<file path="src/rtl/pwm_pkg.sv">
// Shared definitions for the PWM generator: FSM state type, default sizes
// and a helper for sizing the step counter.
package pwm_pkg;

    localparam int DEFAULT_WORD_LENGTH    = 8;
    localparam int DEFAULT_PRESCALE_WIDTH = 16;

    typedef enum logic {
        IDLE = 1'b0,
        RUN  = 1'b1
    } pwm_state_e;

    // Bits needed to count 0..words-1, never less than one bit.
    function automatic int stepWidth(input int words);
        return (words > 1) ? $clog2(words) : 1;
    endfunction

endpackage

</file>
<file path="src/rtl/duty_encoder.sv">
// Binary duty level to one-hot: level k lights bit k-1, level 0 lights
// nothing. Purely combinational; the caller clamps the level beforehand.
module duty_encoder
    import pwm_pkg::*;
#(
    parameter int WORD_LENGTH = DEFAULT_WORD_LENGTH
) (
    input  logic [WORD_LENGTH-1:0] level_i,
    output logic [WORD_LENGTH-1:0] onehot_o
);

    // Each output bit is a simple equality compare against its own level.
    always_comb begin
        onehot_o = '0;
        for (int i = 0; i < WORD_LENGTH; i++) begin
            onehot_o[i] = (level_i == WORD_LENGTH'(i + 1));
        end
    end

endmodule

</file>
<file path="src/rtl/pwm_generator.sv">
// PWM generator: prescaled step counter, IDLE/RUN control, and a
// shadow/active duty pair so that a new duty level only takes effect at a
// period boundary (or immediately while idle).
module pwm_generator
    import pwm_pkg::*;
#(
    parameter int WORD_LENGTH    = DEFAULT_WORD_LENGTH,
    parameter int PRESCALE_WIDTH = DEFAULT_PRESCALE_WIDTH
) (
    input  logic                      clk,
    input  logic                      reset,
    input  logic                      enable,
    input  logic [PRESCALE_WIDTH-1:0] prescale,
    input  logic                      duty_valid,
    input  logic [WORD_LENGTH-1:0]    duty_in,
    output logic                      duty_ready,
    output logic                      pwm_out,
    output logic                      period_end,
    output logic [WORD_LENGTH-1:0]    duty_onehot
);

    localparam int STEP_W = stepWidth(WORD_LENGTH);
    localparam logic [STEP_W-1:0]      LAST_STEP = STEP_W'(WORD_LENGTH - 1);
    localparam logic [WORD_LENGTH-1:0] MAX_DUTY  = WORD_LENGTH'(WORD_LENGTH);

    pwm_state_e                state_q,      state_d;
    logic [PRESCALE_WIDTH-1:0] presCount_q,  presCount_d;
    logic [STEP_W-1:0]         stepCount_q,  stepCount_d;
    logic [WORD_LENGTH-1:0]    shadowDuty_q, shadowDuty_d;
    logic [WORD_LENGTH-1:0]    activeDuty_q, activeDuty_d;
    logic                      pending_q,    pending_d;
    logic                      pwmOut_q,     pwmOut_d;
    logic                      periodEnd_q,  periodEnd_d;
    logic [WORD_LENGTH-1:0]    dutyOnehot_q, dutyOnehot_d;

    logic                      tick;
    logic                      boundary;
    logic                      transfer;
    logic                      loadActive;
    logic [WORD_LENGTH-1:0]    clampedDuty;
    logic [WORD_LENGTH-1:0]    stepWide;

    // Using >= rather than == means a prescale lowered below the running
    // count still produces a tick at the next compare instead of wrapping.
    assign tick        = (state_q == RUN) && (presCount_q >= prescale);
    assign boundary    = tick && (stepCount_q == LAST_STEP);
    assign transfer    = duty_valid && !pending_q;
    assign loadActive  = pending_q && ((state_q == IDLE) || boundary);
    assign clampedDuty = (duty_in > MAX_DUTY) ? MAX_DUTY : duty_in;
    assign stepWide    = WORD_LENGTH'(stepCount_q);

    duty_encoder #(
        .WORD_LENGTH (WORD_LENGTH)
    ) u_encoder (
        .level_i  (activeDuty_q),
        .onehot_o (dutyOnehot_d)
    );

    // Next-state logic: FSM, counters, registered outputs and the duty
    // handshake. Outputs are forced low whenever the next state is IDLE.
    always_comb begin
        state_d      = state_q;
        presCount_d  = '0;
        stepCount_d  = '0;
        pwmOut_d     = 1'b0;
        periodEnd_d  = 1'b0;
        shadowDuty_d = shadowDuty_q;
        activeDuty_d = activeDuty_q;
        pending_d    = pending_q;

        case (state_q)
            IDLE: begin
                if (enable) begin
                    state_d = RUN;
                end
            end
            RUN: begin
                if (!enable) begin
                    state_d = IDLE;
                end else begin
                    presCount_d = tick ? '0 : presCount_q + PRESCALE_WIDTH'(1);
                    if (tick) begin
                        stepCount_d = (stepCount_q == LAST_STEP) ? '0
                                    : stepCount_q + STEP_W'(1);
                    end else begin
                        stepCount_d = stepCount_q;
                    end
                    pwmOut_d    = (stepWide < activeDuty_q);
                    periodEnd_d = boundary;
                end
            end
            default: state_d = IDLE;
        endcase

        // transfer needs pending=0 and loadActive needs pending=1, so at
        // most one of these fires in any cycle.
        if (transfer) begin
            shadowDuty_d = clampedDuty;
            pending_d    = 1'b1;
        end else if (loadActive) begin
            activeDuty_d = shadowDuty_q;
            pending_d    = 1'b0;
        end
    end

    // State register with synchronous reset; reset discards any pending duty.
    always_ff @(posedge clk) begin
        if (reset) begin
            state_q      <= IDLE;
            presCount_q  <= '0;
            stepCount_q  <= '0;
            shadowDuty_q <= '0;
            activeDuty_q <= '0;
            pending_q    <= 1'b0;
            pwmOut_q     <= 1'b0;
            periodEnd_q  <= 1'b0;
            dutyOnehot_q <= '0;
        end else begin
            state_q      <= state_d;
            presCount_q  <= presCount_d;
            stepCount_q  <= stepCount_d;
            shadowDuty_q <= shadowDuty_d;
            activeDuty_q <= activeDuty_d;
            pending_q    <= pending_d;
            pwmOut_q     <= pwmOut_d;
            periodEnd_q  <= periodEnd_d;
            dutyOnehot_q <= dutyOnehot_d;
        end
    end

    assign duty_ready  = !pending_q;
    assign pwm_out     = pwmOut_q;
    assign period_end  = periodEnd_q;
    assign duty_onehot = dutyOnehot_q;

endmodule

</file>
<file path="config.mk">
export PLATFORM = ihp-sg13g2
export DESIGN_NAME = pwm_generator
export DESIGN_NICKNAME = d
export VERILOG_FILES = /design/src/rtl/pwm_pkg.sv /design/src/rtl/duty_encoder.sv /design/src/rtl/pwm_generator.sv
export SDC_FILE = /design/constraint.sdc
export NUM_CORES = 1
export LEC_CHECK = 0
export BUFFER_PORTS_ARGS = -buffer_cell sg13g2_buf_2
export CORE_ASPECT_RATIO = 1.1
export CORE_MARGIN = 25
export CORE_UTILIZATION = 59
export DETAILED_ROUTE_END_ITERATION = 8
export GPL_ROUTABILITY_DRIVEN = 0
export PLACE_DENSITY = 0.86
export REMOVE_ABC_BUFFERS = 1
export SETUP_SLACK_MARGIN = 0.2
export SYNTH_ARGS = -nofsm -noshare
export SYNTH_HDL_FRONTEND = slang
export SYNTH_SLANG_ARGS = --single-unit
</file>
<file path="constraint.sdc">
create_clock -name clk -period 3.61 [get_ports clk]
set_input_delay 0.722 -clock clk [delete_from_list [all_inputs] [get_ports clk]]
set_output_delay 0.722 -clock clk [all_outputs]
set_load 0.005 [all_outputs]
</file>
==> summary.txt, run 1 <==
Worst setup path
  – Top cell by count, worst path: buf_1
  – Kind of critical path: in2reg
  – Critical-path cell list: buf_2, nand2b_2, nand4_1, nor4_2, nand3b_1, and4_1, o21ai_1, buf_1, buf_1, nor2_1
  – Startpoint Class: primary input
  – CP endpoint kind: register
  – Reg2reg start: presCount_q[11]
  – Reg2reg setup slack: 1.80 ns
  – Slowest CP cell: o21ai_1
  – Critical path peak fanout: 8
  – WP data arrival: 2.22 ns
  – Cell count of the worst reg-to-reg path: 9
  – Worst path max stage delay: 0.27 ns
  – Reg-to-reg endpoint: presCount_q[4]
  – Data required, critical path: 3.71 ns

Die
  – TAP cells: 0
  – Die area: 0.01689 mm2
  – Die height: 133.8 um
  – Die X: 126.2 um
  – I/O pins: 39
  – Core area: 0.005982 mm2
  – Initial core utilization: 63.03%
  – Placement row count: 21

Layout
  – Fin nets: 335
  – Layout fillers: 281
  – Syn-to-layout area delta: 18.48%
  – Share of cells above drive strength 1: 20.59%
  – Antenna Cells: 0
  – Post-route insts no fill: 306

Clocking
  – Worst-path clk slew: 0.04 ns
  – CTS HTree Levels: 3
  – Num CTS Buffers: 9
  – Clock Sinks: 39
  – Post-CTS Setup Inserts: 0
  – Root Buffer: buf_4
  – Hold buffer count at cts: 0
  – CTS Buffer Depth: 2
  – Clock network latency to the later pin of the worst-skew pair: 0.22 ns
  – CTS resizes: 0
  – CTS tree: built

Run
  – Max_cap viols: 0

GRT
  – Tot GR Track Use: 5.155%
  – First-pass GRT wire length: 9.511 mm
  – GRT overflow: 0
  – Initial antenna violation count: 0
  – Largest net degree at the start of global routing: 9
  – Vias in the first global route: 1,561

Hold path
  – Hold Crit Class: reg2reg
  – Hold path startpoint: shadowDuty_q[3]
  – Hold Path Sink: shadowDuty_q[3]
  – Hold depth: 2

Yosys
  – Mean area per synthesized cell: 17.06 um2
  – Yosys top cell by area: dfrbpq_1
  – Post-Syn Instances: 221
  – Flops & latches, synth: 39
  – Synth top area share: 50.68%
  – Mapped cell area: 0.003770 mm2
  – Unique masters post-synth: 34
  – Top post-synthesis cells by area: dfrbpq_1 (51%), nor2b_1 (3.9%), xnor2_1 (3.9%), nor2_1 (3.7%), a21oi_1 (3.4%)
  – Sequential element share of the synthesized area: 50.68%
  – Synth top cells by count: dfrbpq_1 (39), nor2_1 (19), nor2b_1 (16), inv_1 (15), a21oi_1 (14)
  – Most common cell in the netlist: dfrbpq_1
  – Syn. warnings: 1
  – Primary FF master, synth: dfrbpq_1

Drt
  – Routed WL: 5.906 mm
  – Drt via density: 5.105
  – Routed Antenna Nets: 0
  – Detailed Routing Iterations Pass 1: 4
  – Drt wl/cell: 19.30 um
  – Starting DRC count in detailed routing: 42
  – Vias: 1,562
  – DRC: 0

Timing
  – Slew headroom: 88.77%
  – Minimum clock period: 2.121 ns
  – Layout Skew: 0.007142 ns
  – Max-fanout violation count: 0
  – Max-slew violations: 0
  – Crit share post-route: 58.76%
  – Worst Max-Slew Pin Slew: 0.2815 ns
  – Post-route setup TNS: 0 ns
  – Setup violations, final: 0
  – RSZ-0062 raised after global routing: false
  – Final hold violations: 0
  – F_max: 471.4 MHz

Status
  – Status: finished, final reports clean

Place
  – Dpl hpwl: 4.922 mm
  – Post-Place Cells: 296
  – Port bufs: 38

Power and ir drop
  – Design Power: 0.8023 mW
  – PwrDens: 179.6 mW/mm2
  – Peak supply drop: 1360 uV
  – Leak: 114.1 nW
==> state kept, by name, summed over array words and instances, names as in the netlist <==
| register | flops |
|---|---|
| pwm_out | 1 |
| activeDuty_q | 4 |
| period_end | 1 |
| shadowDuty_q | 4 |
| duty_onehot | 8 |
| presCount_q | 16 |
| stepCount_q | 3 |
| state_q | 1 |
| pending_q | 1 |
==> area by class of cell <==
class / instances / area [um2] / share of cell area [%]
timing repair buffer: 42 / 373.8 / 8.367
inverter: 15 / 81.65 / 1.828
clock inverter: 1 / 5.443 / 0.1219
clock buffer: 9 / 130.6 / 2.924
sequential: 39 / 1911 / 42.77
multi-input combinational: 161 / 1682 / 37.65
tie: 39 / 283.0 / 6.336
==> where the power goes <==
group	switching (mW)	internal (mW)
clock	0.0884	0.0920
sequential	0.00137	0.586
combinational	0.0178	0.0162
total	0.108	0.695
==> worst max-delay path by stage <==
stage / from / to / depth (start not counted)
final: prescale[8] / presCount_q[4] / 10
after global routing: prescale[8] / presCount_q[3] / 10
after CTS: prescale[8] / presCount_q[4] / 10
after detailed placement: prescale[8] / presCount_q[4] / 10
after global placement: prescale[8] / presCount_q[1] / 10
after floorplan: prescale[8] / presCount_q[13] / 7
==> critical path, delay by kind of cell <==
kind                   cells  cell delay [ns]
AND/OR/NAND/NOR            6             0.73
buffers and inverters      3             0.50
AO/OA/AOI/OAI              1             0.27
==> placed cells by master, fill, tap and decap left out, types with 4 or more instances in the layout <==
master     n
nor2b_1   16
nand3_1    8
a22oi_1    5
nand2_1   12
tiehi     39
inv_1     16
nor2_1    19
dfrbpq_1  39
buf_4      9
buf_1      4
a21oi_1   14
nor4_1     5
buf_2     38
o21ai_1    9
xor2_1     7
nand2b_1  13
mux2_1     5
nor2_2    11
xnor2_1   10
==> per-layer routing <==
metal	up-vias	GRT usage (%)	wire length (um)
Metal1	912	-	-
Metal5	-	0	0
Metal2	641	14.49	3623
Metal3	9	7.037	2223
Metal4	0	0	60
==> cells by family after synthesis <==
group | count (synthesis) | synth area share [%]
simple gates | 104 | 26.08
other cells | 1 | 0.1925
compound gates | 35 | 9.572
xor+xnor | 17 | 6.545
mux | 5 | 2.406
flops | 39 | 50.68
buf+inv | 20 | 4.524
==> per-stage QoR <==
step	instance area, um2	hold WS, ns	util, %	worst slack (ns)
final	4467	0.2995	74.67	1.489
after global routing	4467	0.3214	74.67	1.344
after CTS	4467	0.2966	74.67	1.493
after detailed placement	4331	0.2859	72.40	1.257
after global placement	4331	0.2738	72.40	1.323
after floorplan	3957	0.2620	-	1.440
Note: power is estimated with default switching activity, not from simulation.
==> run 2, diff against run 1 <==
Settings changed: CORE_UTILIZATION 59 to 50, PLACE_DENSITY 0.86 to 0.77.
Clock period 3.61 ns to 1.8 ns, I/O delays scaled along.
==> summary.txt, run 2 (synthesis gave the netlist of run 1 again) <==
GRT
  – Tot GR Track Use: 4.497% (-0.66 points)
  – GRT overflow: 0 (unchanged)
  – Initial antenna violation count: 0 (unchanged)
  – First-pass GRT wire length: 9.374 mm (-1.4%)
  – Largest net degree at the start of global routing: 9 (unchanged)
  – Vias in the first global route: 1,634 (+4.7%)

Layout
  – Most frequent cells in the layout: dfrbpq_1 (39), tiehi (39), buf_2 (39)
  – Syn-to-layout area delta: 18.91%
  – Finished Cell Area: 0.004483 mm2 (+0.37%)
  – Antenna Cells: 0 (unchanged)
  – Fin util: 62.83% (-12 points)
  – Fin nets: 337 (+0.60%)
  – Share of cells above drive strength 1: 20.78% (+0.19 points)
  – Reg with most FFs: presCount_q
  – Max reg flops: 16 (unchanged)

Timing
  – Layout Skew: 0.007089 ns (-0.00005266 ns)
  – Slew headroom: 90.57% (+1.8 points)
  – Max-fanout violation count: 0 (unchanged)
  – Minimum clock period: 1.422 ns
  – Crit share post-route: 79.02%
  – Worst setup margin: 0.3776 ns (-1.111 ns)
  – Hold Worst Slack: 0.2785 ns (-0.02091 ns)
  – Final hold violations: 0 (unchanged)
  – Max-slew violations: 0 (unchanged)
  – RSZ-0062 raised after global routing: false
  – Worst Max-Slew Pin Slew: 0.2364 ns (-0.04512 ns)
  – F_max: 703.1 MHz
  – Setup violations, final: 0 (unchanged)

Die
  – Die area: 0.01873 mm2 (+11%)
  – TAP cells: 0 (unchanged)
  – Die height: 141.1 um (+5.4%)
  – Die X: 132.8 um (+5.2%)
  – I/O pins: 39 (unchanged)
  – Placement row count: 23 (+9.5%)
  – Core area: 0.007136 mm2 (+19%)
  – Initial core utilization: 52.83% (-10 points)

Place
  – Port bufs: 38 (unchanged)
  – Setup WS pre-CTS: 0.1403 ns (-1.117 ns)
  – Dpl hpwl: 4.730 mm (-3.9%)
  – DP Area: 0.004345 mm2 (+0.34%)

Drt
  – Drt via density: 5.110 (+0.11%)
  – Routed Antenna Nets: 0 (unchanged)
  – Vias: 1,574 (+0.77%)
  – DRC: 0 (unchanged)
  – Routed WL: 5.766 mm (-2.4%)
  – Detailed Routing Iterations Pass 1: 4 (unchanged)
  – Starting DRC count in detailed routing: 66 (+57%)
  – Drt wl/cell: 18.72 um (-3.0%)

Hold path
  – Hold Crit Class: in2reg

Worst setup path
  – Startpoint Class: register
  – Cell family with most CP delay: compound AO/OA/AOI/OAI gates
  – Critical-path cell list: xor2_1, a21oi_1, a221oi_1, nand3b_1, and4_1, a21o_2, mux2_1
  – Critical path peak fanout: 8 (unchanged)
  – Data required, critical path: 1.90 ns (-1.81 ns)
  – Slowest CP cell: and4_1
  – Kind of critical path: reg2reg
  – WP buf/inv: 0 (-3)
  – Worst path max stage delay: 0.25 ns (-0.02 ns)
  – WP data arrival: 1.53 ns (-0.69 ns)
  – CP endpoint kind: register

Clocking
  – Num CTS Buffers: 9 (unchanged)
  – CTS Buffer Depth: 2 (unchanged)
  – Hold buffer count at cts: 0 (unchanged)
  – Worst-path clk slew: 0.04 ns (about the same)
  – Clock network latency to the later pin of the worst-skew pair: 0.22 ns (about the same)
  – CTS tree: built
  – Clock Sinks: 39 (unchanged)
  – Root Buffer: buf_4
  – CTS HTree Levels: 3 (unchanged)

Power and ir drop
  – Leak: 183.2 nW (+61%)
  – Peak supply drop: 2199 uV (+62%)
  – PwrDens: 361.1 mW/mm2 (+100%)

Status
  – Status: finished, final reports clean

Run
  – Max_cap viols: 0 (unchanged)
run 2: worst paths after layout:
check                           slack [ns]  depth (start not counted)              end             from
worst max-delay path                  0.38                          7  activeDuty_q[2]   presCount_q[2]
worst min-delay path                  0.28                          2        pending_q            reset
worst max register to register        0.38                          7  activeDuty_q[2]   presCount_q[2]
worst min register to register        0.29                          2  shadowDuty_q[3]  shadowDuty_q[3]
run 2: routing by layer:
metal / vias to the layer above / wire [um] / part of all wire (%) / global-route usage (%)
Metal5: - / 0 / 0 / 0
Metal1: 911 / - / - / -
Metal2: 651 / 3457 / 60 / 11.99
Metal3: 12 / 2261 / 39 / 6.644
Metal4: 0 / 47 / 0.82 / 0
run 2: per-stage QoR:
step                power [mW]  setup TNS, ns  cells
floorplan                1.227       -0.04928    254
global placement         1.259              0    298
detailed placement       1.260              0    298
CTS                      1.632              0    308
global route             1.673              0    308
finish                   1.619              0    308
run 2: layout make-up:
type                    instances  area, um2
repair buffers                 44      390.1
clock inverters                 1      5.443
clock buffers                   9      130.6
tie cells                      39      283.0
multi-input cells             161       1682
inverters                      15      81.65
flip-flops and latches         39       1911
fillers                       368       2653
run 2: power breakdown:
group	total (mW)	switching (mW)	internal, mW
sequential	1.18	0.00266	1.18
combinational	0.0682	0.0350	0.0331
clock	0.373	0.188	0.185
run 2: timing repair:
item,4_1_cts,5_1_grt
endpoints found under the setup margin,0,4
gates resized for setup,0,1
setup buffers,0,0
